**src/rtl/alu_issue_ctrl.sv**
```systemverilog
// alu_issue_ctrl: issues one operation at a time to a registered ALU and returns its result.
//
// Ports
//   clk, rst                    clock, asynchronous active-high reset
//   op_valid/op_ready           request handshake (op_ready decoded from registered state)
//   op_code/op_a/op_b/op_shamt  operation and operands; op_tag returned with the result
//   alu_opcode/alu_in1/alu_in2/alu_shamt  drive to the ALU (opcode is NOP outside ISSUE)
//   alu_result                  ALU output, captured ALU_LATENCY cycles after issue
//   res_valid/res_ready         result handshake; res_data/res_tag/res_err payload
//   ops_done                    successful results delivered (wraps)
//   err_count                   error results delivered (saturates at 255)
module alu_issue_ctrl #(
  parameter int unsigned ALU_LATENCY = 1
) (
  input  logic        clk,
  input  logic        rst,
  input  logic        op_valid,
  output logic        op_ready,
  input  logic [4:0]  op_code,
  input  logic [31:0] op_a,
  input  logic [31:0] op_b,
  input  logic [4:0]  op_shamt,
  input  logic [3:0]  op_tag,
  output logic [4:0]  alu_opcode,
  output logic [31:0] alu_in1,
  output logic [31:0] alu_in2,
  output logic [4:0]  alu_shamt,
  input  logic [31:0] alu_result,
  output logic        res_valid,
  input  logic        res_ready,
  output logic [31:0] res_data,
  output logic [3:0]  res_tag,
  output logic        res_err,
  output logic [15:0] ops_done,
  output logic [7:0]  err_count
);

  typedef enum logic [1:0] {StIdle, StIssue, StWait, StDone} state_e;

  state_e      state_q, state_d;
  logic        live_q;
  logic [2:0]  cnt_q, cnt_d;
  logic [4:0]  alu_opcode_q, alu_opcode_d;
  logic [31:0] alu_in1_q, alu_in1_d;
  logic [31:0] alu_in2_q, alu_in2_d;
  logic [4:0]  alu_shamt_q, alu_shamt_d;
  logic        res_valid_q, res_valid_d;
  logic [31:0] res_data_q, res_data_d;
  logic [3:0]  res_tag_q, res_tag_d;
  logic        res_err_q, res_err_d;
  logic [15:0] ops_done_q, ops_done_d;
  logic [7:0]  err_count_q, err_count_d;

  logic accept;
  logic op_bad;

  // live_q keeps op_ready low during reset and for the edge that follows release.
  assign op_ready = live_q && (state_q == StIdle);
  assign accept   = op_valid && op_ready;
  assign op_bad   = (op_code == 5'h00) || (op_code > 5'h0A) ||
                    (((op_code == 5'h04) || (op_code == 5'h05)) && (op_b == 32'h0));

  always_comb begin
    state_d      = state_q;
    cnt_d        = cnt_q;
    alu_opcode_d = alu_opcode_q;
    alu_in1_d    = alu_in1_q;
    alu_in2_d    = alu_in2_q;
    alu_shamt_d  = alu_shamt_q;
    res_valid_d  = res_valid_q;
    res_data_d   = res_data_q;
    res_tag_d    = res_tag_q;
    res_err_d    = res_err_q;
    ops_done_d   = ops_done_q;
    err_count_d  = err_count_q;

    unique case (state_q)
      StIdle: begin
        if (accept) begin
          res_tag_d = op_tag;
          if (op_bad) begin
            res_err_d  = 1'b1;
            res_data_d = 32'h0;
            state_d    = StDone;
          end else begin
            alu_opcode_d = op_code;
            alu_in1_d    = op_a;
            alu_in2_d    = op_b;
            alu_shamt_d  = op_shamt;
            state_d      = StIssue;
          end
        end
      end
      StIssue: begin
        alu_opcode_d = 5'h00;
        cnt_d        = 3'(ALU_LATENCY);
        state_d      = StWait;
      end
      StWait: begin
        if (cnt_q <= 3'd1) begin
          res_data_d  = alu_result;
          res_err_d   = 1'b0;
          res_valid_d = 1'b1;
          state_d     = StDone;
        end else begin
          cnt_d = cnt_q - 3'd1;
        end
      end
      StDone: begin
        if (!res_valid_q) begin
          // Error path enters DONE straight from the accept; raise valid one edge later.
          res_valid_d = 1'b1;
        end else if (res_ready) begin
          res_valid_d = 1'b0;
          state_d     = StIdle;
          if (res_err_q) begin
            if (err_count_q != 8'hFF) err_count_d = err_count_q + 8'd1;
          end else begin
            ops_done_d = ops_done_q + 16'd1;
          end
        end
      end
      default: state_d = StIdle;
    endcase
  end

  always_ff @(posedge clk or posedge rst) begin
    if (rst) begin
      state_q      <= StIdle;
      live_q       <= 1'b0;
      cnt_q        <= 3'd0;
      alu_opcode_q <= 5'h00;
      alu_in1_q    <= 32'h0;
      alu_in2_q    <= 32'h0;
      alu_shamt_q  <= 5'h00;
      res_valid_q  <= 1'b0;
      res_data_q   <= 32'h0;
      res_tag_q    <= 4'h0;
      res_err_q    <= 1'b0;
      ops_done_q   <= 16'h0;
      err_count_q  <= 8'h0;
    end else begin
      state_q      <= state_d;
      live_q       <= 1'b1;
      cnt_q        <= cnt_d;
      alu_opcode_q <= alu_opcode_d;
      alu_in1_q    <= alu_in1_d;
      alu_in2_q    <= alu_in2_d;
      alu_shamt_q  <= alu_shamt_d;
      res_valid_q  <= res_valid_d;
      res_data_q   <= res_data_d;
      res_tag_q    <= res_tag_d;
      res_err_q    <= res_err_d;
      ops_done_q   <= ops_done_d;
      err_count_q  <= err_count_d;
    end
  end

  assign alu_opcode = alu_opcode_q;
  assign alu_in1    = alu_in1_q;
  assign alu_in2    = alu_in2_q;
  assign alu_shamt  = alu_shamt_q;
  assign res_valid  = res_valid_q;
  assign res_data   = res_data_q;
  assign res_tag    = res_tag_q;
  assign res_err    = res_err_q;
  assign ops_done   = ops_done_q;
  assign err_count  = err_count_q;

endmodule

```
**config.mk**
```make
export PLATFORM = asap7
export DESIGN_NAME = alu_issue_ctrl
export DESIGN_NICKNAME = d
export VERILOG_FILES = /design/src/rtl/alu_issue_ctrl.sv
export SDC_FILE = /design/constraint.sdc
export NUM_CORES = 1
export LEC_CHECK = 0
export BUFFER_PORTS_ARGS = -buffer_cell BUFx2_ASAP7_75t_R
export CORE_UTILIZATION = 53
export CORNER = WC
export CTS_BUF_LIST = BUFx8_ASAP7_75t_R
export DETAILED_ROUTE_END_ITERATION = 7
export GPL_ROUTABILITY_DRIVEN = 0
export GPL_TIMING_DRIVEN = 0
export PLACE_DENSITY = 0.83
export REMOVE_ABC_BUFFERS = 1
export SLEW_MARGIN = 20
export SYNTH_ARGS = -nofsm -noshare
export SYNTH_HDL_FRONTEND = slang
export SYNTH_SLANG_ARGS = --single-unit
export TNS_END_PERCENT = 10
```
**constraint.sdc**
```tcl
# times in ps, capacitances in fF
create_clock -name clk -period 790 [get_ports clk]
set_clock_uncertainty 5 [all_clocks]
set_input_delay 39.5 -clock clk [delete_from_list [all_inputs] [get_ports clk]]
set_output_delay 39.5 -clock clk [all_outputs]
set_load 1 [all_outputs]
```
**asap7_excerpts/config.mk**
```make
# From asap7/config.mk (excerpt)
# The design's config.mk overrides what is set with ?=.
export DONT_USE_CELLS          = *x1p*_ASAP7* *xp*_ASAP7*
export DONT_USE_CELLS          += SDF* ICG*
export MIN_ROUTING_LAYER       ?= M2
export MIN_CLK_ROUTING_LAYER   ?= M4
export MAX_ROUTING_LAYER       ?= M7
```
**asap7_excerpts/tech.lef**
```lef
# From asap7/lef/asap7_tech_1x_201209.lef (excerpt)
LAYER M1
  TYPE ROUTING ;
  DIRECTION VERTICAL ;
  PITCH 0.036 ;
  WIDTH 0.018 ;
END M1
LAYER M2
  TYPE ROUTING ;
  DIRECTION HORIZONTAL ;
  WIDTH 0.018 ;
  PITCH 0.045 0.036 ;
END M2
LAYER M3
  TYPE ROUTING ;
  DIRECTION VERTICAL ;
  PITCH 0.036 ;
  WIDTH 0.018 ;
END M3
LAYER M4
  TYPE ROUTING ;
  DIRECTION HORIZONTAL ;
  PITCH 0.048 ;
  WIDTH 0.024 ;
END M4
LAYER M5
  TYPE ROUTING ;
  DIRECTION VERTICAL ;
  PITCH 0.048 ;
  WIDTH 0.024 ;
END M5
LAYER M6
  TYPE ROUTING ;
  DIRECTION HORIZONTAL ;
  PITCH 0.064 ;
  WIDTH 0.032 ;
END M6
LAYER M7
  TYPE ROUTING ;
  DIRECTION VERTICAL ;
  PITCH 0.064 ;
  WIDTH 0.032 ;
  TYPE ROUTING ;
  DIRECTION VERTICAL ;
END M7
# From asap7/lef/asap7sc7p5t_28_R_1x_220121a.lef (excerpt)
SITE asap7sc7p5t
  CLASS CORE ;
  SIZE 0.054 BY 0.270 ;
END asap7sc7p5t
```
**asap7_excerpts/setRC.tcl**
```tcl
# From asap7/setRC.tcl (excerpt)
# kohm/um and fF/um, for estimates until the routed wires are extracted.
set_layer_rc -layer M2 -resistance 4.62311E-02 -capacitance 1.84542E-01
set_layer_rc -layer M3 -resistance 3.63251E-02 -capacitance 1.53955E-01
set_layer_rc -layer M4 -resistance 2.03083E-02 -capacitance 1.89434E-01
set_layer_rc -layer M5 -resistance 1.93005E-02 -capacitance 1.71593E-01
set_layer_rc -layer M6 -resistance 1.18619E-02 -capacitance 1.76146E-01
set_layer_rc -layer M7 -resistance 1.25311E-02 -capacitance 1.47030E-01
set_wire_rc -signal -resistance 3.23151E-02 -capacitance 1.73323E-01
set_wire_rc -clock -resistance 5.13971E-02 -capacitance 1.44549E-01
```
**asap7_excerpts/cells.lib**
```liberty
/* Excerpt of the cell library that the flow read, with its values unchanged. Cells: for some kinds
   of gate, the type with the most instances after synthesis of run 1. Some cells of the worst setup
   path after layout of run 1 are included. Some of that path's arcs have their delay table, with
   only the index points near the path's slews and loads. The other tables are samples, cut to their
   first index points. Units and nominal conditions, the same in each file, are given once.
   Everything else is left out. */
/* asap7/lib/NLDM/asap7sc7p5t_AO_RVT_SS_nldm_211120.lib.gz */
library (asap7sc7p5t_AO_RVT_SS_nldm_211120) {
  delay_model : table_lookup;
  capacitive_load_unit (1,ff);
  leakage_power_unit : "1pW";
  time_unit : "1ps";
  voltage_unit : "1V";
  nom_temperature : 100;
  nom_voltage : 0.63;
  operating_conditions (PVT_0P63V_100C) {
    process : 1;
    temperature : 100;
    voltage : 0.63;
  }
  power_lut_template (power_template_7x7_x1) {
    variable_1 : input_transition_time;
    variable_2 : total_output_net_capacitance;
  }
  cell (AO21x1_ASAP7_75t_R) {
    area : 0.08748;
    leakage_power () {
      value : 1595.57;
    }
    pin (Y) {
      direction : output;
      function : "(A1 * A2) + (B)";
      internal_power () {
        related_pin : "B";
        when : "(!A1 * !A2)";
        rise_power (power_template_7x7_x1) {
          index_1 ("5, 10");
          index_2 ("0.72, 1.44, 2.88");
          values ( \
            "0.0825674, 0.085276, 0.087346", \
            "0.0801757, 0.0829891, 0.0852547" \
          );
        }
      }
    }
    pin (A1) {
      direction : input;
      capacitance : 0.514506;
    }
    pin (A2) {
      direction : input;
      capacitance : 0.528252;
    }
    pin (B) {
      direction : input;
      capacitance : 0.529141;
    }
  }
}
/* asap7/lib/NLDM/asap7sc7p5t_INVBUF_RVT_SS_nldm_220122.lib.gz */
library (asap7sc7p5t_INVBUF_RVT_SS_nldm_211120) {
  lu_table_template (delay_template_7x7_x1) {
    variable_1 : input_net_transition;
    variable_2 : total_output_net_capacitance;
  }
  cell (BUFx3_ASAP7_75t_R) {
    area : 0.08748;
    pin (Y) {
      direction : output;
      function : "A";
      timing () {
        related_pin : "A";
        timing_sense : positive_unate;
        timing_type : combinational;
        cell_rise (delay_template_7x7_x1) {
          index_1 ("20, 40, 80");
          index_2 ("1.44, 2.88, 5.76, 11.52, 23.04");
          values ( \
            "27.1431, 30.8771, 37.5719, 50.2205, 75.0318", \
            "33.8486, 37.6256, 44.2903, 56.9299, 81.7746", \
            "43.5504, 47.4832, 54.324, 67.0602, 91.8163" \
          );
        }
      }
    }
    pin (A) {
      direction : input;
      capacitance : 0.587707;
    }
  }
  cell (BUFx4f_ASAP7_75t_R) {
    area : 0.11664;
    pin (Y) {
      direction : output;
      function : "A";
      timing () {
        related_pin : "A";
        timing_sense : positive_unate;
        timing_type : combinational;
        cell_rise (delay_template_7x7_x1) {
          index_1 ("10, 20, 40");
          index_2 ("2.88, 5.76, 11.52, 23.04");
          values ( \
            "24.9774, 30.2299, 39.8975, 58.6257", \
            "28.7591, 34.0013, 43.5841, 62.3185", \
            "35.4443, 40.6857, 50.2583, 69.0199" \
          );
        }
      }
    }
    pin (A) {
      direction : input;
      capacitance : 0.948612;
    }
  }
  cell (INVx1_ASAP7_75t_R) {
    area : 0.04374;
    leakage_power () {
      value : 707.158;
    }
    pin (Y) {
      direction : output;
      function : "!A";
    }
    pin (A) {
      direction : input;
      capacitance : 0.578766;
    }
  }
}
/* asap7/lib/NLDM/asap7sc7p5t_OA_RVT_SS_nldm_211120.lib.gz */
library (asap7sc7p5t_OA_RVT_SS_nldm_211120) {
  lu_table_template (delay_template_7x7_x1) {
    variable_1 : input_net_transition;
    variable_2 : total_output_net_capacitance;
  }
  cell (OA21x2_ASAP7_75t_R) {
    area : 0.10206;
    leakage_power () {
      value : 2495.68;
    }
    pin (Y) {
      direction : output;
      function : "(A1 * B) + (A2 * B)";
      timing () {
        related_pin : "A2";
        timing_sense : positive_unate;
        timing_type : combinational;
        cell_fall (delay_template_7x7_x1) {
          index_1 ("20, 40, 80");
          index_2 ("5.76, 11.52");
          values ( \
            "54.2292, 69.3836", \
            "60.1648, 75.3019", \
            "71.2346, 86.4536" \
          );
        }
      }
    }
    pin (A1) {
      direction : input;
      capacitance : 0.513005;
    }
    pin (A2) {
      direction : input;
      capacitance : 0.542924;
    }
    pin (B) {
      direction : input;
      capacitance : 0.531608;
    }
  }
}
/* asap7/lib/NLDM/asap7sc7p5t_SEQ_RVT_SS_nldm_220123.lib */
library (asap7sc7p5t_SEQ_RVT_SS_nldm_220123) {
  power_lut_template (passive_power_template_7x1) {
    variable_1 : input_transition_time;
  }
  cell (DFFASRHQNx1_ASAP7_75t_R) {
    area : 0.37908;
    leakage_power () {
      value : 4004.39;
    }
    pin (QN) {
      direction : output;
      function : "IQN";
    }
    pin (CLK) {
      direction : input;
      capacitance : 0.433982;
      internal_power () {
        when : "(!D * !RESETN * !SETN * !QN)";
        rise_power (passive_power_template_7x1) {
          index_1 ("5, 10");
          values ( \
            "0.212268, 0.210696" \
          );
        }
      }
    }
    pin (D) {
      direction : input;
      capacitance : 0.527811;
    }
    pin (RESETN) {
      direction : input;
      capacitance : 0.704025;
    }
    pin (SETN) {
      direction : input;
      capacitance : 1.02641;
    }
    ff (IQN,IQNN) {
      clear : "!SETN";
      clocked_on : "CLK";
      next_state : "!D";
      preset : "!RESETN";
    }
  }
}
/* asap7/lib/NLDM/asap7sc7p5t_SIMPLE_RVT_SS_nldm_211120.lib.gz */
library (asap7sc7p5t_SIMPLE_RVT_SS_nldm_211120) {
  lu_table_template (delay_template_7x7_x1) {
    variable_1 : input_net_transition;
    variable_2 : total_output_net_capacitance;
  }
  cell (NAND2x1_ASAP7_75t_R) {
    area : 0.08748;
    pin (Y) {
      direction : output;
      function : "(!A) + (!B)";
      timing () {
        related_pin : "A";
        timing_sense : negative_unate;
        timing_type : combinational;
        cell_rise (delay_template_7x7_x1) {
          index_1 ("10, 20, 40, 80");
          index_2 ("1.44, 2.88, 5.76");
          values ( \
            "21.5823, 30.9931, 49.4975", \
            "25.1208, 34.5319, 53.1347", \
            "32.5429, 42.1174, 60.3528", \
            "44.0199, 56.3233, 75.6876" \
          );
        }
      }
    }
    pin (A) {
      direction : input;
      capacitance : 0.924899;
    }
    pin (B) {
      direction : input;
      capacitance : 0.924444;
    }
  }
  cell (OR4x1_ASAP7_75t_R) {
    area : 0.10206;
    pin (Y) {
      direction : output;
      function : "(A) + (B) + (C) + (D)";
      timing () {
        related_pin : "D";
        timing_sense : positive_unate;
        timing_type : combinational;
        cell_fall (delay_template_7x7_x1) {
          index_1 ("10, 20");
          index_2 ("0.72, 1.44");
          values ( \
            "57.9101, 64.2198", \
            "59.705, 66.0229" \
          );
        }
      }
    }
    pin (A) {
      direction : input;
      capacitance : 0.553988;
    }
    pin (B) {
      direction : input;
      capacitance : 0.50988;
    }
    pin (C) {
      direction : input;
      capacitance : 0.505853;
    }
    pin (D) {
      direction : input;
      capacitance : 0.524946;
    }
  }
}
```
Word level (Yosys, flattened, before mapping)
Index checks and enable logic that the tools add are counted.
- register bits: 142
- input bits: 114
- output and inout bits: 137
- word-level logic and storage cells: 78
- add/subtract/negate cells: 3
- magnitude comparators: 2
- eq/ne operators: 13
- mux-type cells: 23
- bitwise operators: 2
- reductions and logical operators: 22
- operator list (cell ; count):
    2-to-1 mux 32 bit ; 3
    case mux 32 bit (2 select lines) ; 1
    zero test 32 bit ; 1
    adder 16 x 1 -> 16 bit, second input constant ; 1
    != test 2 bit, second input constant ; 7
    AND reduction 4 bit ; 3
    == test 5 x 3 -> 1 bit, second input constant ; 2
    2-to-1 mux 2 bit ; 5
    2-to-1 mux 5 bit ; 2
    case mux 5 bit (2 select lines) ; 1
    adder 8 x 1 -> 8 bit, second input constant ; 1
    != test 8 bit, second input constant ; 1
    case mux 2 bit (4 select lines) ; 1
    nonzero test 2 bit ; 4
    2-to-1 mux 1 bit ; 6
    case mux 3 bit (2 select lines) ; 1
    AND reduction 2 bit ; 3
    AND reduction 3 bit ; 2
    > comparator 5 x 4 -> 1 bit, second input constant ; 1
    zero test 5 bit ; 1
    AND reduction 5 bit ; 1
    == test 2 bit, second input constant ; 2
    case mux 1 bit (2 select lines) ; 2
    <= comparator 3 x 1 -> 1 bit, second input constant ; 1
    7 further kinds ; 12

Logic depth before layout (Yosys ltp)
Gate-level depths: netlist of run 1.
- word-level depth: 7
- depth in mapped cells: 8
- gate-level depth less buffers: 6

Worst setup path before layout of run 1
Ideal clock, no wire load.
- path kind: register to register
- from: register state_q[1]
- to: register ops_done_q[15], in the netlist ops_done[15]
- library setup time: 37.3 ps
- arrival time: 508.3 ps
- required time: 747.7 ps
- path slack: 239.4 ps
- cell stages (with the launch flop): 8
- path buffers: 1
- clock period less this slack: 550.6 ps
- cells stage by stage: DFFASRHQNx1 -> OR2x2 -> OR5x1 -> OR5x1 -> BUFx3 -> OR5x1 -> OR3x1 -> XNOR2x1
- cells in the longest elaborated chain, start to end: 2
- RTL lines (what ; RTL line ; text):
    from (decl) ; 40 ; state_e state_q, state_d;
    from (signal assigned) ; 129 ; state_q <= StIdle;
    from (signal assigned) ; 143 ; state_q <= state_d;
    == test 2 bit ; 77 ; unique case (state_q)
    AND reduction 4 bit (no source line) ; -- ;
    to (signal assigned) ; 154 ; ops_done_q <= ops_done_d;
    to (decl) ; 51 ; logic [15:0] ops_done_q, ops_done_d;
Every way passes these cells.
A chain may end at the register's enable or synchronous reset.

Final worst setup path of run 1
- from: input port op_b[29]
- to: register alu_in2_q[5], in the netlist alu_in2[5]
- cells in the longest elaborated chain, start to end: 5
- RTL lines (what ; RTL line ; text):
    from (decl) ; 21 ; input logic [31:0] op_b,
    zero test 32 bit ; 61 ; (((op_code == 5'h04) || (op_code == 5'h05)) && (op_b == 32'h0));
    logical AND 1 bit ; 61 ;
    logical OR 1 bit ; 60 ; assign op_bad = (op_code == 5'h00) || (op_code > 5'h0A) ||
    inverter 1 bit (no source line) ; -- ;
    AND reduction 3 bit (no source line) ; -- ;
    to (signal assigned) ; 148 ; alu_in2_q <= alu_in2_d;
    to (decl) ; 45 ; logic [31:0] alu_in2_q, alu_in2_d;
Every way passes these cells.

Use of the excerpt's cells after synthesis of run 1
- instances and area (cell ; count ; area (um^2)):
    INVx1 ; 147 ; 6.430
    AO21x1 ; 144 ; 12.597
    DFFASRHQNx1 ; 142 ; 53.829
    OA21x2 ; 76 ; 7.757
    OR4x1 ; 10 ; 1.021
    NAND2x1 ; 7 ; 0.612
    BUFx3 ; 1 ; 0.087
    other types (17) ; 160 ; 15.542
    total ; 687 ; 97.876

Slew, load and delay along the final worst setup path of run 1
With extracted wires. A load is pins plus wire; the timer also models wire resistance, so a delay can differ from the table's value at that load.
- path kind: input to register
- input arrival: 39.5 ps
- arcs (cell ; arc ; edge in and out ; wire delay to the input (ps) ; slew at the input (ps) ; fanout ; load capacitance (fF) ; arc delay (ps) ; arrival at the output (ps)):
    BUFx2 ; A->Y ; fall->fall ; 0.0 ; 0.1 ; 1 ; 0.75 ; 23.8 ; 63.4
    BUFx2 ; A->Y ; fall->fall ; 0.1 ; 11.4 ; 2 ; 1.20 ; 29.1 ; 92.5
    OR4x1 ; D->Y ; fall->fall ; 0.1 ; 13.6 ; 1 ; 0.55 ; 57.1 ; 149.6
    OR5x1 ; E->Y ; fall->fall ; 0.0 ; 20.1 ; 1 ; 0.84 ; 74.9 ; 224.5
    OR5x1 ; E->Y ; fall->fall ; 0.1 ; 26.9 ; 1 ; 1.18 ; 79.2 ; 303.9
    OA21x2 ; A2->Y ; fall->fall ; 0.2 ; 31.0 ; 14 ; 10.59 ; 69.6 ; 373.7
    BUFx10 ; A->Y ; fall->fall ; 0.7 ; 66.1 ; 17 ; 13.33 ; 58.0 ; 432.4
    NAND2x1 ; A->Y ; fall->rise ; 4.7 ; 31.3 ; 2 ; 1.59 ; 30.3 ; 467.4
    BUFx4f ; A->Y ; rise->rise ; 0.1 ; 35.9 ; 9 ; 7.11 ; 40.9 ; 508.4
    BUFx6f ; A->Y ; rise->rise ; 1.0 ; 32.9 ; 7 ; 6.38 ; 34.5 ; 543.9
    BUFx4f ; A->Y ; rise->rise ; 0.9 ; 22.3 ; 10 ; 7.24 ; 36.5 ; 581.3
    BUFx3 ; A->Y ; rise->rise ; 1.6 ; 33.4 ; 6 ; 4.77 ; 39.5 ; 622.4
    BUFx4f ; A->Y ; rise->rise ; 0.7 ; 29.9 ; 9 ; 7.06 ; 39.1 ; 662.2
    BUFx6f ; A->Y ; rise->rise ; 0.7 ; 32.1 ; 7 ; 5.38 ; 32.8 ; 695.7
    BUFx3 ; A->Y ; rise->rise ; 1.4 ; 20.5 ; 8 ; 5.80 ; 37.4 ; 734.6
    OA21x2 ; A2->Y ; rise->rise ; 1.2 ; 34.8 ; 1 ; 1.04 ; 37.5 ; 773.3
- arrival time: 773.4 ps
- required time: 841.5 ps
- path slack: 68.0 ps

==> results of run 1 <==
==> worst min-delay path by stage <==
stage               startpoint          end  cells after the start
finish                op_a[29]  alu_in1[29]                      3
global route          op_a[25]  alu_in1[25]                      3
CTS                  op_tag[0]   res_tag[0]                      3
detailed placement         rst   alu_in1[3]                      2
global placement      op_a[22]  alu_in1[22]                      2
floorplan              op_a[0]   alu_in1[0]                      1
==> cell usage after synthesis, drive strengths merged, types with 2 or more instances <==
cell       number
INV           147
AO21          144
DFFASRHQN     142
OA21           76
BUF            41
AND3           34
XNOR2          17
AND2           13
OR3            10
OR4            10
OR5             9
OR2             8
NAND2           7
OAI21           7
AND4            6
NOR2            6
AOI21           4
AO32            2
==> per-stage QoR <==
stage | setup TNS, ps | setup slack (ps) | cells
floorplan | -17030 | -212 | 788
global placement | -64488 | -499 | 1138
detailed placement | 0 | 24.0 | 1171
CTS | 0 | 87.8 | 1276
global route | 0 | 62.4 | 1286
finish | 0 | 68.0 | 1286
==> metal layers <==
metal / track usage / vias up
M1: - / 3058
M2: 0.243 / 4311
M3: 0.263 / 664
M4: 0.0423 / 215
M5: 0.0492 / 2
M6: 0 / 2
M7: 0 / -
==> power breakdown <==
group	total, mW	leakage, nW	switching, mW	internal, mW
sequential	0.291	327	0.0324	0.258
clock	0.127	72.5	0.0619	0.0648
combinational	0.382	977	0.174	0.207
total	0.799	1380	0.268	0.530
==> placed cells by master, fill, tap and decap left out, types with 6 or more instances in the layout <==
| cell type | synthesis | final |
|---|---|---|
| BUFx6f | 0 | 11 |
| OR2x2 | 8 | 8 |
| NOR2x1 | 6 | 6 |
| AND4x1 | 6 | 6 |
| AO21x1 | 144 | 144 |
| INVx1 | 147 | 147 |
| OR3x1 | 10 | 10 |
| AND2x2 | 13 | 13 |
| BUFx2 | 40 | 335 |
| BUFx3 | 1 | 6 |
| OA21x2 | 76 | 76 |
| XNOR2x2 | 16 | 16 |
| OR4x1 | 10 | 10 |
| BUFx8 | 0 | 18 |
| OR5x1 | 9 | 9 |
| TIEHIx1 | 1 | 143 |
| AND3x1 | 34 | 34 |
| NAND2x1 | 7 | 7 |
| INVx2 | 0 | 6 |
| DFFASRHQNx1 | 142 | 142 |
| OAI21x1 | 7 | 7 |
| BUFx4f | 0 | 9 |
==> flip-flops by register name, indices dropped and copies added, names as in the netlist <==
signal and count:
alu_in2 32, err_count 8, live_q 1, res_err 1, state_q 2, cnt_q 3
res_tag 4, alu_shamt 5, res_data 32, res_valid 1, alu_opcode 5, ops_done 16
alu_in1 32
==> worst max-delay path: cells and delay by family <==
family	cells	cell delay (ps)
AOI/OAI and AO/OA	2	107
buffers and inverters	10	372
and+or+nand+nor	4	241
==> final cells by class <==
type	count	share of cell area
Timing Repair Buffer	368	0.215
Clock inverter	12	0.00646
Tie cell	143	0.0454
Inverter	147	0.0470
Clock buffer	18	0.0229
Tap cell	100	0.0212
Sequential cell	142	0.391
Multi-Input combinational cell	356	0.251
==> cells by family (layout without fill, tap and decap cells) <==
| logic type | after synthesis | in the layout |
|---|---|---|
| simple gates | 103 | 103 |
| other cells | 1 | 143 |
| xor+xnor | 17 | 17 |
| flops | 142 | 142 |
| buf+inv | 188 | 545 |
| compound gates | 236 | 236 |
==> impl_metrics.tcl, run 1 <==
set metrics [dict create \
    status "finished, final reports clean" \
    synthToLayoutAreaGrowth_pct 40.6 \
    clock_sinks 142 \
    postCtsSetupBuffers 0 \
    dp_hpwl_mm 1.78 \
    total_power_mw 0.799 \
    io_pins 251 \
    clk_latency_ps 88 \
    synthCells 687 \
    maxCapViolCount 0 \
    wire_per_inst_um 1.93 \
    clockBufferDepth 2 \
    maxSlewHeadroom 0.363 \
    critPathMaxFanout 17 \
    ctsResizeCount 0 \
    synthSimpleGateAreaFrac 0.0971 \
    ys_seq_area_frac 0.550 \
    core_area_um2 183 \
    grt_overflow 0 \
    synth_area_leaders "DFFASRHQNx1 55%, AO21x1 13%, OA21x2 7.9%" \
    yosys.area.top_type "DFFASRHQNx1" \
    critPathCapture "alu_in2[5]" \
    r2r_cells 6 \
    r2r_start "state_q[1]" \
    timing.rr.end "ops_done[15]" \
    cts_tree "built" \
    reg2reg_slack_ps 149 \
    die_w_um 15.6 \
    synth-xor-area-share 0.0280 \
    slowest_stage "OR5x1" \
    finalSetupViolCount 0 \
    crit_arrival_ps 773 \
    fin_hold_ws_ps 5.79 \
    p_per_area_nw_per_um2 5810 \
    crit_path_cell_trace "BUFx2, BUFx2, OR4x1, OR5x1, OR5x1, OA21x2, BUFx10, NAND2x1, BUFx4f, BUFx6f, BUFx4f, BUFx3, BUFx4f, BUFx6f, BUFx3, OA21x2" \
    antenna_cells 0 \
    ant_nets 0 \
    finish.utilization 0.752 \
    worstSetupEndpointType "flop" \
    clk_pin_slew_worst_paths_ps 23 \
    grt_use_total 0.122 \
    synth_cell_types 24 \
    seqCellArea_um2 53.8 \
    yosysWarnings 1 \
    via_count 8252 \
    synthArstFlopShare 1.00 \
    finalHoldViolCount 0 \
    synth_area_um2 97.9 \
    crit_path_frequent_cell "BUFx4f" \
    wl_m4_um 252 \
    wl_m3_mm 1.28 \
    criticalPathCategory "input port to flop" \
    start_util 0.535 \
    synth.ff_latch_count 142 \
    synth_compound_area_frac 0.228 \
    ys.flop_type "DFFASRHQNx1" \
    drt_iter0_markers 153 \
    via_per_inst 6.42 \
    period_share 0.914 \
    startpoint "op_b[29]" \
    startpoint_type "input port" \
    nNetsFinal 1289 \
    syn_area_per_cell_um2 0.142 \
    grt_max_degree 35 \
    max_freq_mhz 1390 \
    die-area_um2 243 \
    wl_m2_um 771 \
    grt_pass1_vias 7880 \
    max_stage_delay_ps 79 \
    crit_required_ps 841 \
    hold_buffers 75 \
    multiInputGateArea_um2 34.6 \
    drv_slew 0 \
    worst_slew_pin_slew_ps 204 \
    min_path_type "input port to flop" \
    synth_comb_area_leader "compound AO/OA/AOI/OAI gates" \
    grt_pass1_wl_mm 3.85 \
    layout-drive-gt1-share 0.432 \
    post-route-min-period_ps 722 \
    p_leak_nw 1380 \
    wirelength_mm 2.49 \
    drc 0 \
    core.rowCount 50 \
    placed_cell_area_um2 127 \
    port_buffers 250 \
    die_h_um 15.6 \
    fillerInstances 879 \
    rsz0062_at_grt "false" \
    synth_top_cell_area_share 0.550 \
    cts_buffers 17 \
    cts-root-buf "BUFx8" \
    cts_max_level 4 \
    synth_adder_area_share 0 \
    ir_drop_mv 2.09 \
    finalInstanceArea_um2 138 \
    dr.pass1.iters 4 \
]
Power figures use the tool's default switching activity.
==> run 2: changes to the inputs <==
- GPL_TIMING_DRIVEN: 0 -> default
==> impl_metrics.tcl, run 2 (synthesis gave the netlist of run 1 again) <==
set metrics [dict create \
    antenna_cells 0 \
    wl_m2_um 715 \
    grt_overflow 0 \
    ir_drop_mv 1.87 \
    min_path_type "input port to flop" \
    pwr-share-clk 0.160 \
    grt_use_total 0.114 \
    p_sw_mw 0.258 \
    wire_per_inst_um 1.81 \
    io_pins 251 \
    core_area_um2 183 \
    clockBufferDepth 2 \
    via_count 7946 \
    die-area_um2 243 \
    critPathMaxFanout 6 \
    drt_iter0_markers 196 \
    port_buffers 250 \
    multiInputGateArea_um2 34.6 \
    p_per_area_nw_per_um2 5860 \
    stdcell_count 1259 \
    worstHoldStart "op_b[8]" \
    nNetsFinal 1262 \
    cts-root-buf "BUFx8" \
    fin_hold_ws_ps 6.07 \
    p_leak_nw 1250 \
    finalHoldViolCount 0 \
    clk_pin_slew_worst_paths_ps 24 \
    startpoint_type "flop" \
    wl_m3_mm 1.13 \
    pre_cts_slack_ps 192 \
    cts_buffers 17 \
    pwr-share-comb 0.474 \
    die_w_um 15.6 \
    die_h_um 15.6 \
    maxCapViolCount 0 \
    criticalPathCategory "flop to flop" \
    crit_required_ps 842 \
    cts_max_level 4 \
    grt_pass1_vias 7451 \
    seqCellArea_um2 53.8 \
    worst_slew_pin_slew_ps 213 \
    period_share 0.715 \
    drc 0 \
    cts_tree "built" \
    total_power_mw 0.781 \
    finalInstanceArea_um2 133 \
    via_per_inst 6.31 \
    grt_max_degree 90 \
    status "finished, final reports clean" \
    drv_slew 0 \
    grt_pass1_wl_mm 3.59 \
    post-route-min-period_ps 565 \
    fillerInstances 893 \
    start_util 0.535 \
    dr.pass1.iters 4 \
    setup_ws_ps 225 \
    ant_nets 0 \
    layout-drive-gt1-share 0.418 \
    finalSetupViolCount 0 \
    switching_share 0.331 \
    r2r_start "state_q[1]" \
    final_common_cell "BUFx2" \
    maxSlewHeadroom 0.336 \
    finish.utilization 0.728 \
    clk_latency_ps 89 \
    wl_m4_um 247 \
    clock_sinks 142 \
    worstSetupEndpointType "flop" \
    crit_arrival_ps 617 \
    layout_common_cells "336 x BUFx2, 147 x INVx1, 144 x AO21x1" \
    dp_hpwl_mm 1.60 \
    placed_cells 1146 \
    max_freq_mhz 1770 \
    placed_cell_area_um2 123 \
    wirelength_mm 2.28 \
    rsz0062_at_grt "false" \
    p_int_mw 0.521 \
    finalSetupTns_ps 0 \
    ctsResizeCount 0 \
    startpoint "state_q[1]" \
    core.rowCount 50 \
    p_seq_frac 0.366 \
    synthToLayoutAreaGrowth_pct 36.1 \
]
[run 2: cell types whose count changed in the layout (fill, tap and decap cells not counted)]
| cell | change |
|---|---|
| BUFx10 | -2 |
| BUFx16f | -4 |
| BUFx3 | -6 |
| BUFx5 | +3 |
| BUFx2 | +1 |
| BUFx4f | -9 |
| BUFx12f | -1 |
| BUFx6f | -9 |
[run 2: path summary, 6_finish.rpt]
kind,endpoint,slack [ps],cells past startpoint
max,ops_done[15],225,6
min,alu_in2[8],6,3
min reg2reg,alu_opcode[4],89,2
max reg2reg,ops_done[15],225,6
max in group asynchronous,res_tag[3],557,4
min in group asynchronous,alu_in1[26],17,3
[run 2: layout make-up]
cell class              instances  area share
flip-flops and latches        142       0.404
tie cells                     143      0.0470
clock inverters                12     0.00668
repair buffers                341       0.189
clock buffers                  18      0.0236
inverters                     147      0.0486
multi-input cells             356       0.259
well taps                     100      0.0219
[run 2: critical path, stage by stage, from the launching register on]
cell and delay [ps]:
DFFASRHQNx1 93, OR2x2 46, OR5x1 102, OR5x1 112
OR5x1 96, OR3x1 60, XNOR2x1 21
[run 2: power by group through the flow]
stage | Combinational [mW] | Clock (mW) | Sequential, mW
2_1_floorplan | 0.246 | 0 | 0.290
3_3_place_gp | 0.359 | 0 | 0.288
3_5_place_dp | 0.362 | 0 | 0.289
4_1_cts | 0.369 | 0.127 | 0.286
5_1_grt | 0.390 | 0.132 | 0.290
6_report | 0.370 | 0.125 | 0.286
[run 2: what timing repair did]
item | in CTS | in global routing
endpoints found under the hold margin | 127 | 8
hold buffers | 75 | 8
setup buffers | 0 | 0
endpoints found under the setup margin | 0 | 0
[run 2: per-layer routing]
metal,share of wire,track usage
M2,0.31,0.235
M3,0.50,0.232
M4,0.11,0.0382
M5,0.080,0.0549
M6,0,0
M7,0,0
